<file path="config.mk">
export PLATFORM = asap7
export DESIGN_NAME = program_load_controller_flat
export DESIGN_NICKNAME = d
export VERILOG_FILES = /design/src/rtl/program_load_controller_pkg.sv /design/src/rtl/program_load_controller_if.sv /design/src/rtl/program_load_controller.sv /design/src/flat_wrapper.sv
export SDC_FILE = /design/constraint.sdc
export NUM_CORES = 1
export LEC_CHECK = 0
export BUFFER_PORTS_ARGS = -buffer_cell BUFx2_ASAP7_75t_R
export CAP_MARGIN = 15
export CORE_UTILIZATION = 60
export CORNER = WC
export DETAILED_ROUTE_END_ITERATION = 8
export GPL_TIMING_DRIVEN = 0
export PLACE_DENSITY = 0.81
export SYNTH_ARGS = -nofsm -noshare
export SYNTH_HDL_FRONTEND = slang
export SYNTH_SLANG_ARGS = --single-unit
</file>
<file path="constraint.sdc">
# times in ps, capacitances in fF
create_clock -name clk -period 691 [get_ports clk]
set_clock_uncertainty 10 [all_clocks]
set_input_delay 69.1 -clock clk [delete_from_list [all_inputs] [get_ports clk]]
set_output_delay 69.1 -clock clk [all_outputs]
set_load 1 [all_outputs]
</file>
<file path="src/rtl/program_load_controller_pkg.sv">
// rtl/program_load_controller_pkg.sv - shared data width and loader state encoding
package program_load_controller_pkg;

  localparam int DATA_WIDTH = 8;

  typedef enum logic [2:0] {
    ST_IDLE    = 3'd0,
    ST_LEN     = 3'd1,
    ST_DATA    = 3'd2,
    ST_HOLD    = 3'd3,
    ST_RUN     = 3'd4,
    ST_DONE    = 3'd5,
    ST_TIMEOUT = 3'd6,
    ST_ERROR   = 3'd7
  } loader_state_t;

endpackage

</file>
<file path="src/rtl/program_load_controller_if.sv">
// rtl/program_load_controller_if.sv - byte stream, RAM write port, CPU control and status bundle
interface program_load_controller_if
  import program_load_controller_pkg::*;
#(
  parameter int ADDR_WIDTH = 4
) ();

  logic                  start;
  logic                  in_valid;
  logic [DATA_WIDTH-1:0] in_data;
  logic                  in_ready;
  logic                  ram_we;
  logic [ADDR_WIDTH-1:0] ram_addr;
  logic [DATA_WIDTH-1:0] ram_wdata;
  logic                  cpu_reset;
  logic                  cpu_halt;
  logic [DATA_WIDTH-1:0] cpu_out;
  logic                  busy;
  logic                  done;
  logic                  timeout;
  logic                  err;
  logic [DATA_WIDTH-1:0] result;

  // Controller side
  modport master (
    input  start, in_valid, in_data, cpu_halt, cpu_out,
    output in_ready, ram_we, ram_addr, ram_wdata, cpu_reset,
    output busy, done, timeout, err, result
  );

  // Byte source, RAM and CPU side
  modport slave (
    output start, in_valid, in_data, cpu_halt, cpu_out,
    input  in_ready, ram_we, ram_addr, ram_wdata, cpu_reset,
    input  busy, done, timeout, err, result
  );

endinterface

</file>
<file path="src/rtl/program_load_controller.sv">
// rtl/program_load_controller.sv - loads a length-prefixed program into RAM, then runs the CPU to halt or timeout
module program_load_controller
  import program_load_controller_pkg::*;
#(
  parameter int ADDR_WIDTH        = 4,
  parameter int RESET_HOLD_CYCLES = 2,
  parameter int MAX_RUN_CYCLES    = 1024
) (
  input  logic                      clk,
  input  logic                      reset,
  program_load_controller_if.master bus
);

  localparam int          DEPTH     = 1 << ADDR_WIDTH;
  localparam logic [31:0] HOLD_LAST = 32'(RESET_HOLD_CYCLES);
  localparam logic [31:0] RUN_LAST  = 32'(MAX_RUN_CYCLES - 1);

  loader_state_t         state_q;
  logic                  in_ready_q;
  logic                  ram_we_q;
  logic [ADDR_WIDTH-1:0] ram_addr_q;
  logic [DATA_WIDTH-1:0] ram_wdata_q;
  logic                  cpu_reset_q;
  logic                  busy_q;
  logic                  done_q;
  logic                  timeout_q;
  logic                  err_q;
  logic [DATA_WIDTH-1:0] result_q;
  logic [DATA_WIDTH-1:0] remaining_q;
  logic [ADDR_WIDTH-1:0] idx_q;
  logic [31:0]           hold_cnt_q;
  logic [31:0]           run_cnt_q;

  logic xfer;
  logic len_bad;

  // A byte moves only when the source offers it and we advertised readiness
  assign xfer    = bus.in_valid && in_ready_q;
  // Zero-length programs and programs longer than the RAM are rejected
  assign len_bad = (bus.in_data == '0) || (32'(bus.in_data) > 32'(DEPTH));

  // Loader sequencer: length, data writes, reset hold, run watch, sticky result states
  always_ff @(posedge clk) begin
    if (reset) begin
      state_q     <= ST_IDLE;
      in_ready_q  <= 1'b0;
      ram_we_q    <= 1'b0;
      ram_addr_q  <= '0;
      ram_wdata_q <= '0;
      cpu_reset_q <= 1'b1;
      busy_q      <= 1'b0;
      done_q      <= 1'b0;
      timeout_q   <= 1'b0;
      err_q       <= 1'b0;
      result_q    <= '0;
      remaining_q <= '0;
      idx_q       <= '0;
      hold_cnt_q  <= '0;
      run_cnt_q   <= '0;
    end else begin
      ram_we_q <= 1'b0;
      case (state_q)
        ST_IDLE, ST_DONE, ST_TIMEOUT, ST_ERROR: begin
          if (bus.start) begin
            state_q     <= ST_LEN;
            in_ready_q  <= 1'b1;
            busy_q      <= 1'b1;
            cpu_reset_q <= 1'b1;
            done_q      <= 1'b0;
            timeout_q   <= 1'b0;
            err_q       <= 1'b0;
            result_q    <= '0;
          end
        end
        ST_LEN: begin
          if (xfer) begin
            if (len_bad) begin
              state_q    <= ST_ERROR;
              in_ready_q <= 1'b0;
              busy_q     <= 1'b0;
              err_q      <= 1'b1;
            end else begin
              state_q     <= ST_DATA;
              remaining_q <= bus.in_data;
              idx_q       <= '0;
            end
          end
        end
        ST_DATA: begin
          if (xfer) begin
            ram_we_q    <= 1'b1;
            ram_addr_q  <= idx_q;
            ram_wdata_q <= bus.in_data;
            idx_q       <= idx_q + ADDR_WIDTH'(1);
            remaining_q <= remaining_q - DATA_WIDTH'(1);
            // Last byte: stop accepting now so the final write lands in the first HOLD cycle
            if (remaining_q == DATA_WIDTH'(1)) begin
              state_q    <= ST_HOLD;
              in_ready_q <= 1'b0;
              hold_cnt_q <= '0;
            end
          end
        end
        ST_HOLD: begin
          // The first HOLD cycle carries the final write; the hold count starts after it
          if (hold_cnt_q == HOLD_LAST) begin
            state_q     <= ST_RUN;
            cpu_reset_q <= 1'b0;
            run_cnt_q   <= '0;
          end else begin
            hold_cnt_q <= hold_cnt_q + 32'd1;
          end
        end
        ST_RUN: begin
          // Halt is checked first so it wins over a limit reached in the same cycle
          if (bus.cpu_halt) begin
            state_q  <= ST_DONE;
            busy_q   <= 1'b0;
            done_q   <= 1'b1;
            result_q <= bus.cpu_out;
          end else if (run_cnt_q == RUN_LAST) begin
            state_q     <= ST_TIMEOUT;
            busy_q      <= 1'b0;
            timeout_q   <= 1'b1;
            cpu_reset_q <= 1'b1;
          end else begin
            run_cnt_q <= run_cnt_q + 32'd1;
          end
        end
        default: begin
          state_q <= ST_IDLE;
        end
      endcase
    end
  end

  assign bus.in_ready  = in_ready_q;
  assign bus.ram_we    = ram_we_q;
  assign bus.ram_addr  = ram_addr_q;
  assign bus.ram_wdata = ram_wdata_q;
  assign bus.cpu_reset = cpu_reset_q;
  assign bus.busy      = busy_q;
  assign bus.done      = done_q;
  assign bus.timeout   = timeout_q;
  assign bus.err       = err_q;
  assign bus.result    = result_q;

endmodule

</file>
<file path="src/flat_wrapper.sv">
// flat-port wrapper written by rule: the top's interface ports become plain ports
module program_load_controller_flat import program_load_controller_pkg::*;
#(
  parameter int ADDR_WIDTH        = 4,
  parameter int RESET_HOLD_CYCLES = 2,
  parameter int MAX_RUN_CYCLES    = 1024
)
  (clk, reset, bus_start, bus_in_valid, bus_in_data, bus_cpu_halt, bus_cpu_out, bus_in_ready, bus_ram_we, bus_ram_addr, bus_ram_wdata, bus_cpu_reset, bus_busy, bus_done, bus_timeout, bus_err, bus_result);
  program_load_controller_if #(.ADDR_WIDTH(ADDR_WIDTH)) bus_i ();
  input  logic clk;
  input  logic reset;
  input wire logic [$bits(bus_i.start)-1:0] bus_start;
  input wire logic [$bits(bus_i.in_valid)-1:0] bus_in_valid;
  input wire logic [$bits(bus_i.in_data)-1:0] bus_in_data;
  input wire logic [$bits(bus_i.cpu_halt)-1:0] bus_cpu_halt;
  input wire logic [$bits(bus_i.cpu_out)-1:0] bus_cpu_out;
  output wire logic [$bits(bus_i.in_ready)-1:0] bus_in_ready;
  output wire logic [$bits(bus_i.ram_we)-1:0] bus_ram_we;
  output wire logic [$bits(bus_i.ram_addr)-1:0] bus_ram_addr;
  output wire logic [$bits(bus_i.ram_wdata)-1:0] bus_ram_wdata;
  output wire logic [$bits(bus_i.cpu_reset)-1:0] bus_cpu_reset;
  output wire logic [$bits(bus_i.busy)-1:0] bus_busy;
  output wire logic [$bits(bus_i.done)-1:0] bus_done;
  output wire logic [$bits(bus_i.timeout)-1:0] bus_timeout;
  output wire logic [$bits(bus_i.err)-1:0] bus_err;
  output wire logic [$bits(bus_i.result)-1:0] bus_result;
  assign bus_i.start = bus_start;
  assign bus_i.in_valid = bus_in_valid;
  assign bus_i.in_data = bus_in_data;
  assign bus_i.cpu_halt = bus_cpu_halt;
  assign bus_i.cpu_out = bus_cpu_out;
  assign bus_in_ready = bus_i.in_ready;
  assign bus_ram_we = bus_i.ram_we;
  assign bus_ram_addr = bus_i.ram_addr;
  assign bus_ram_wdata = bus_i.ram_wdata;
  assign bus_cpu_reset = bus_i.cpu_reset;
  assign bus_busy = bus_i.busy;
  assign bus_done = bus_i.done;
  assign bus_timeout = bus_i.timeout;
  assign bus_err = bus_i.err;
  assign bus_result = bus_i.result;
  program_load_controller #(.ADDR_WIDTH(ADDR_WIDTH), .RESET_HOLD_CYCLES(RESET_HOLD_CYCLES), .MAX_RUN_CYCLES(MAX_RUN_CYCLES)) u_core (.clk(clk), .reset(reset), .bus(bus_i));
endmodule
</file>
# ---- Word level (Yosys, flattened, before mapping)
# Cells that the tools add are included.
dict set report word_totals {
  regBits 106
  inputBits 21
  out_inout_bits 27
  wordCells 118
}
dict set report op_classes {
  add_sub_neg 4
  magnitude_cmp 1
  eq_ne 23
  n_mux 49
  bitwise_logic 1
  reduce_logical 25
}
# operator count
set op_table {}
lappend op_table {{2-to-1 mux 32 bit} 6}
lappend op_table {{case mux 32 bit (2 select lines)} 2}
lappend op_table {{adder 32 x 1 -> 32 bit, second input constant} 2}
lappend op_table {{2-to-1 mux 8 bit} 5}
lappend op_table {{equality test 32 x 10 -> 1 bit, second input constant} 1}
lappend op_table {{equality test 32 x 2 -> 1 bit, second input constant} 1}
lappend op_table {{case mux 8 bit (2 select lines)} 2}
lappend op_table {{2-to-1 mux 3 bit} 8}
lappend op_table {{AND reduction 4 bit} 5}
lappend op_table {{2-to-1 mux 1 bit} 15}
lappend op_table {{case mux 3 bit (5 select lines)} 1}
lappend op_table {{equality test 3 bit, second input constant} 4}
lappend op_table {{2-to-1 mux 4 bit} 3}
lappend op_table {{inequality test 2 x 1 -> 1 bit, second input constant} 6}
lappend op_table {{inequality test 2 bit, second input constant} 6}
lappend op_table {{AND reduction 6 bit} 2}
lappend op_table {{AND reduction 5 bit} 2}
lappend op_table {{nonzero test 2 bit} 5}
lappend op_table {{case mux 1 bit (3 select lines)} 3}
lappend op_table {{nonzero test 3 bit} 3}
lappend op_table {{equality test 8 x 1 -> 1 bit, second input constant} 1}
lappend op_table {{> comparator 8 x 5 -> 1 bit, second input constant} 1}
lappend op_table {{zero test 8 bit} 1}
lappend op_table {{case mux 4 bit (2 select lines)} 1}
lappend op_table {{other kinds (14)} 17}

# ---- Longest topological paths before layout
# Gate-level depths: netlist of run 1.
dict set report logic_depth {
  word_depth 5
  depth_mapped 10
  depth_no_buf 7
}

# ---- Least setup slack after synthesis of run 1
# No wires, ideal clock.
dict set report synth_timing {
  path_type {reg2reg}
  startpoint {register u_core.hold_cnt_q[0]}
  endpoint {register u_core.hold_cnt_q[29]}
  setup_ps 28.2
  t_arrival_ps 607.5
  required_ps 652.8
  setup_slack_ps 45.3
  path_stages_with_launch 9
  path_buffers 1
  synth_period_minus_slack_ps 645.7
  path_cell_list {DFFHQNx1 > OR5x1 > OR5x1 > BUFx3 > OR4x1 > OR4x1 > OR4x1 > XOR2x2 > AND2x2}
}
dict set report synth_via {
  elab_chain_len 3
  word_cells_on_any_way 6
  cone_classes {1 x add/sub; 2 x eq/ne; 2 x mux; 1 x reduce/logical}
}
# item line
set synth_rtl {}
lappend synth_rtl {{start: declaration} program_load_controller.sv:31} ;# logic [31:0] hold_cnt_q;
lappend synth_rtl {{start signal: assignment} program_load_controller.sv:111} ;# hold_cnt_q <= hold_cnt_q + 32'd1;
lappend synth_rtl {{adder 32 x 1 -> 32 bit or equality test 32 x 2 -> 1 bit (tied branches)} {program_load_controller.sv:111, program_load_controller.sv:106}}
lappend synth_rtl {{2-to-1 mux 32 bit or inequality test 2 bit (tied branches)} --}
lappend synth_rtl {{case mux 32 bit (2 select lines) or AND reduction 4 bit (tied branches)} --}
# Several ways; a longest one is shown, not always the timed one. The select of a mux whose other input is x is not followed.
# A chain may end at the register's enable or synchronous reset.

# ---- Final worst setup path of run 1
dict set report layout_timing {
  startpoint {register u_core.hold_cnt_q[1]}
  endpoint {register u_core.hold_cnt_q[29]}
}
# Same word-level chain as after synthesis.

==> reports/qor.csv, run 1 <==
stage,metric,value,unit
setup_path,cp-start-kind,flop,
clock_tree,cts_resized,0,
cells_and_area,drive_gt1_frac,0.3279,
setup_path,reg2reg_from,u_core.hold_cnt_q[1],
timing,slew_headroom,0.6038,
timing,holdWs,9.944,ps
cells_and_area,fillers,683,
synth,syn_inst,668,
setup_path,path_class,flop to flop,
synth,synth-async-reset-ratio,0,
clock_tree,clock_sinks,106,
timing,final-max-slew-violation-count,0,
power,power,353.8,uW
route,vias,6109,
status,status,completed,
route,wl_per_cell,1.909,um
clock_tree,cts_buffers,9,
synth,yosys_warnings,1,
synth,yosysUniqueCellTypes,27,
timing,final_hold_viol_count,0,
clock_tree,cts_tree,done,
timing,worst_pin_slew,126.8,ps
floorplan,chipHeight,13.68,um
cells_and_area,final-seq-area,30.91,um^2
floorplan,core-area,131.7,um^2
cells_and_area,area_delta_synth_final,10.37,%
setup_path,crit_arrival,748,ps
synth,synth_fp_nets,689,
floorplan,num_io_pins,48,
route,routed_wl,1.569,mm
placed_design,gp_congestion,0.5727,
placed_design,dp_hpwl,1.160,mm
hold_path,hold_class,input port to flop,
timing,rsz0062_at_grt,false,
setup_path,crit_path_max_fanout,8,
global_route,grt_pass1_wl,2.561,mm
timing,fin_crit,680.0,ps
power,power.leakage,1.242,uW
timing,final.period_utilization,0.9841,
cells_and_area,nets,754,
synth,synthFlopType,DFFHQNx1,
setup_path,cp-endpoint,u_core.hold_cnt_q[29],
cells_and_area,multi_input_area,43.14,um^2
floorplan,dieWidth,13.68,um
power,power_density,3918,nW/um^2
route,drc,0,
floorplan,start_util,0.6215,
floorplan,dieArea,187.1,um^2
synth,ys_seq_area_frac,0.3778,
setup_path,worstReg2RegEnd,u_core.hold_cnt_q[29],
cells_and_area,most-common-layout-cells,"119 x BUFx2, 106 x DFFHQNx1, 69 x INVx1",
setup_path,cp.required,759,ps
global_route,grt_overflow,0,
clock_tree,cts_root_buf,BUFx4,
global_route,grt_max_degree,17,
synth,synth_seq_cells,106,
power,vdd_drop_max,1.587,mV
setup_path,rr_worst_depth,8,
timing,tns,0,ps
timing,setup_viol,0,
cells_and_area,diodes,0,
clock_tree,clkTransAtPathRegs,44,ps
cells_and_area,final_common_cell,BUFx2,
synth,syn_area,81.82,um^2
clock_tree,htreeDepth,3,
setup_path,cp-startpoint,u_core.hold_cnt_q[1],
setup_path,r2r_slack,11,ps
clock_tree,clock_latency,99,ps
floorplan,rows,42,
global_route,gr-usage-all-layers,0.1061,
job,maxCapViolCount,0,
setup_path,end_kind,flop,
placed_design,port_buffers,46,
global_route,grt_pass1_vias,5622,
synth,syn_area_per_cell,0.1225,um^2
route,viasPerCell,7.432,
timing,max_freq,1.471,GHz
cells_and_area,postLayoutCoreUtil,0.6859,
route,ant_nets,0,
route,drtIter0Drc,128,
route,dr.pass1.iters,4,
clock_tree,clockBufferDepth,2,
Yosys cell counts, drive strengths merged, types with 3 or more instances:
cell    instances  area [um^2]
NOR2           20        1.750
OR5            11        1.283
DFFHQN        106        30.91
XOR2            4       0.6415
AO21           40        3.499
AOI21          17        1.983
AND2           33        2.887
OAI22          10        1.458
OA211          28        3.266
OR3            45        3.937
AND3           40        3.499
OA21           19        1.939
XNOR2           5       0.8019
AND5            5       0.5832
BUF            65        4.753
OR2            18        1.575
NAND3           3       0.4811
OAI21          33        3.849
INV            69        3.018
AND4           17        1.735
OR4            32        3.266
AO32            6       0.6998
NAND2          37        3.237
worst max-delay path, stage by stage, from the launching register on:
cell	delay (ps)
DFFHQNx1	105
OR5x1	95
OR5x1	79
BUFx3	40
OR4x1	77
OR4x1	87
OR4x1	80
XOR2x2	57
AND2x2	28
registers in the layout, indices dropped and copies added (netlist names):
| register | cells |
|---|---|
| u_core.bus.busy | 1 |
| u_core.bus.cpu_reset | 1 |
| u_core.bus.done | 1 |
| u_core.bus.err | 1 |
| u_core.bus.in_ready | 1 |
| u_core.bus.ram_addr | 4 |
| u_core.bus.ram_wdata | 8 |
| u_core.bus.ram_we | 1 |
| u_core.bus.result | 8 |
| u_core.bus.timeout | 1 |
| u_core.hold_cnt_q | 32 |
| u_core.idx_q | 4 |
| u_core.remaining_q | 8 |
| u_core.run_cnt_q | 32 |
| u_core.state_q | 3 |
per-stage QoR:
| stage | setup WS (ps) | instances | area (um^2) |
|---|---|---|---|
| floorplan | 45.29 | 668 | 81.82 |
| global placement | 21.94 | 798 | 87.63 |
| detailed placement | 18.17 | 798 | 87.63 |
| CTS | 10.63 | 814 | 89.73 |
| global route | 2.187 | 822 | 90.31 |
| finish | 10.97 | 822 | 90.31 |
cells by family (layout without fill, tap and decap cells):
group,after synthesis,after routing,share of synthesized area
buffers and inverters,134,204,0.09498
AOI/OAI and AO/OA,158,158,0.2135
DFF,106,106,0.3778
and+or+nand+nor,261,261,0.2962
xor gates and xnor gates,9,9,0.01764
report_power, final:
part / switching [uW] / internal, uW
Sequential: 4.29 / 154
Combinational: 57.5 / 47.5
Clock: 45.9 / 43.3
per-layer routing:
metal / vias to the layer above / routed length, um / global-route usage / share of wire
M5: 0 / 17 / 0.01546 / 0.011
M7: - / 0 / 0 / 0
M2: 3303 / 619 / 0.2445 / 0.39
M4: 22 / 154 / 0.03917 / 0.098
M6: 0 / 0 / 0 / 0
M1: 2450 / - / - / -
M3: 334 / 777 / 0.2168 / 0.50
worst min path at each step:
stage / from / endpoint / cells after the start / slack (ps)
2_1_floorplan: u_core.run_cnt_q[7] / u_core.run_cnt_q[7] / 1 / 66
3_3_place_gp: u_core.bus.done / u_core.bus.done / 1 / 70
3_5_place_dp: u_core.bus.done / u_core.bus.done / 1 / 71
4_1_cts: bus_cpu_out[0] / u_core.bus.result[0] / 4 / 6
5_1_grt: bus_cpu_out[1] / u_core.bus.result[1] / 4 / 0.03
6_report: bus_cpu_out[0] / u_core.bus.result[0] / 4 / 10
layout make-up:
cell class,instances,area share
clock buffers,14,0.02163
plain buffers,65,0.05263
multi-input cells,428,0.4777
clock inverters,2,0.001614
inverters,69,0.03342
repair buffers,54,0.04359
well taps,84,0.02712
flip-flops and latches,106,0.3423
timing repair:
action | in CTS | in global routing
endpoints found under the hold margin | 0 | 0
hold buffers | 0 | 0
setup buffers | 0 | 8
setup endpoints to repair | 0 | 2
Power figures use the tool's default switching activity.
==> inputs of run 2 (changes only) <==
--- a/config.mk
+++ b/config.mk
@@ -7,6 +7,7 @@
 export LEC_CHECK = 0
 export BUFFER_PORTS_ARGS = -buffer_cell BUFx2_ASAP7_75t_R
 export CAP_MARGIN = 15
+export CORE_ASPECT_RATIO = 0.6
 export CORE_UTILIZATION = 60
 export CORNER = WC
 export DETAILED_ROUTE_END_ITERATION = 8
==> reports/qor.csv, run 2 (synthesis gave the netlist of run 1 again) <==
stage,metric,value,unit
route,ant_nets,0,
cells_and_area,reg.largest.list,"u_core.hold_cnt_q x32, u_core.run_cnt_q x32",
job,maxCapViolCount,0,
route,wl_per_cell,2.036,um
floorplan,dieArea,188.6,um^2
timing,final_hold_viol_count,0,
route,viasPerCell,7.759,
cells_and_area,fillers,695,
route,dr.pass1.iters,4,
power,power_density,3874,nW/um^2
floorplan,core-area,133.8,um^2
cells_and_area,final_area,90.43,um^2
clock_tree,htreeDepth,3,
route,drc,0,
clock_tree,clockBufferDepth,2,
setup_path,cp-start-kind,flop,
global_route,grt_pass1_wl,2.650,mm
global_route,grt_max_degree,19,
status,status,completed,
timing,worst_pin_slew,115.3,ps
clock_tree,cts_resized,0,
route,vias,6277,
cells_and_area,most-common-layout-cells,"123 x BUFx2, 106 x DFFHQNx1, 69 x INVx1",
clock_tree,clkTransAtPathRegs,52,ps
global_route,grt_pass1_vias,5677,
global_route,grt_overflow,0,
power,seqPwrFrac,0.453,
floorplan,chipHeight,11.05,um
floorplan,rows,33,
cells_and_area,diodes,0,
placed_design,dp.cells,780,
clock_tree,cts_root_buf,BUFx4,
power,vdd_drop_max,1.514,mV
clock_tree,clock_sinks,106,
route,wl_m4,207,um
setup_path,slowest_delay,111,ps
clock_tree,clock_latency,101,ps
setup_path,path_class,flop to flop,
route,drtIter0Drc,208,
power,sw_frac_of_total,0.3217,
global_route,gr-usage-all-layers,0.1064,
power,power.leakage,1.247,uW
cells_and_area,area_delta_synth_final,10.51,%
placed_design,port_buffers,46,
floorplan,dieWidth,17.08,um
setup_path,worstPathCellList,"OR5x1, OR5x1, BUFx3, OR4x1, OR4x1, BUFx3, OR4x1, NAND2x1, AND3x1",
setup_path,crit_arrival,758,ps
timing,setup_viol,0,
cells_and_area,nets,759,
setup_path,crit_path_max_fanout,8,
setup_path,cp.required,766,ps
cells_and_area,final_common_cell,BUFx2,
hold_path,holdPathStages,4,
timing,final-max-slew-violation-count,0,
timing,fin_crit,682.3,ps
timing,final.period_utilization,0.9874,
setup_path,rr_worst_depth,9,
placed_design,gp_congestion,0.5661,
timing,tns,0,ps
setup_path,end_kind,flop,
power,clockPowerShare,0.243,
cells_and_area,final-seq-area,30.91,um^2
placed_design,dp_hpwl,1.225,mm
clock_tree,cts_tree,done,
power,comb_power_share,0.304,
cells_and_area,multi_input_area,43.14,um^2
power,internal_power,236.4,uW
setup_path,worst_path_max_delay_cell,DFFHQNx1,
power,power,350.3,uW
route,wl_m2,695,um
route,routed_wl,1.647,mm
timing,max_freq,1.466,GHz
clock_tree,cts_buffers,9,
floorplan,num_io_pins,48,
setup_path,cpMostUsedCell,OR4x1,
route,dr_wl_m3,716,um
timing,slew_headroom,0.6398,
cells_and_area,instances_no_fill,809,
timing,rsz0062_at_grt,false,
placed_design,placed_cell_area,87.10,um^2
cells_and_area,drive_gt1_frac,0.3324,
floorplan,start_util,0.6117,
power,power.net_switching,112.7,uW
hold_path,hold_class,input port to flop,
[run 2: area by class of cell]
class / instances / area share
Clock buffer: 11 / 0.01580
Tap cell: 66 / 0.02128
Inverter: 69 / 0.03338
Clock inverter: 5 / 0.01032
Sequential cell: 106 / 0.3418
Buffer: 65 / 0.05256
Multi-Input combinational cell: 428 / 0.4771
Timing Repair Buffer: 59 / 0.04773
[run 2: final timing paths]
path                                 to                 start  slack (ps)
setup / recovery  u_core.hold_cnt_q[28]  u_core.hold_cnt_q[0]           9
hold / removal     u_core.bus.result[1]        bus_cpu_out[1]           4
setup reg to reg  u_core.hold_cnt_q[28]  u_core.hold_cnt_q[0]           9
hold reg to reg         u_core.bus.done       u_core.bus.done          68
[run 2: power groups by stage]
stage               combinational, uW  sequential (uW)  clock, uW
floorplan                        86.9              165          0
global placement                  103              165          0
detailed placement                104              165          0
CTS                               104              159       85.9
global route                      111              159       89.2
finish                            106              159       85.2
[run 2: through the flow]
| stage | setup WS [ps] | hold WS [ps] | util |
|---|---|---|---|
| 5_1_grt | 0.2389 | 0.1159 | 0.6760 |
| 3_5_place_dp | 6.343 | 68.72 | 0.6512 |
| 4_1_cts | 4.820 | 3.709 | 0.6688 |
| 2_1_floorplan | 45.29 | 65.75 | - |
| 6_report | 8.700 | 4.128 | 0.6760 |
| 3_3_place_gp | 17.14 | 68.79 | 0.6512 |
[run 2: metal layers]
metal,track usage,vias up,part of all wire
M7,0,-,0
M6,0,0,0
M5,0.01975,0,0.016
M4,0.03498,31,0.13
M3,0.1883,420,0.43
M2,0.2796,3366,0.42
M1,-,2460,-
[run 2: what timing repair did]
item,CTS,global route
setup buffers,0,13
setup endpoints to repair,0,3
hold buffers,0,0
[run 2: worst max-delay path, delay by kind of cell, from the launching register on]
family                 cells  cell delay (ps)
flip-flops                 1              111
buffers and inverters      2               82
AND/OR/NAND/NOR            7              462
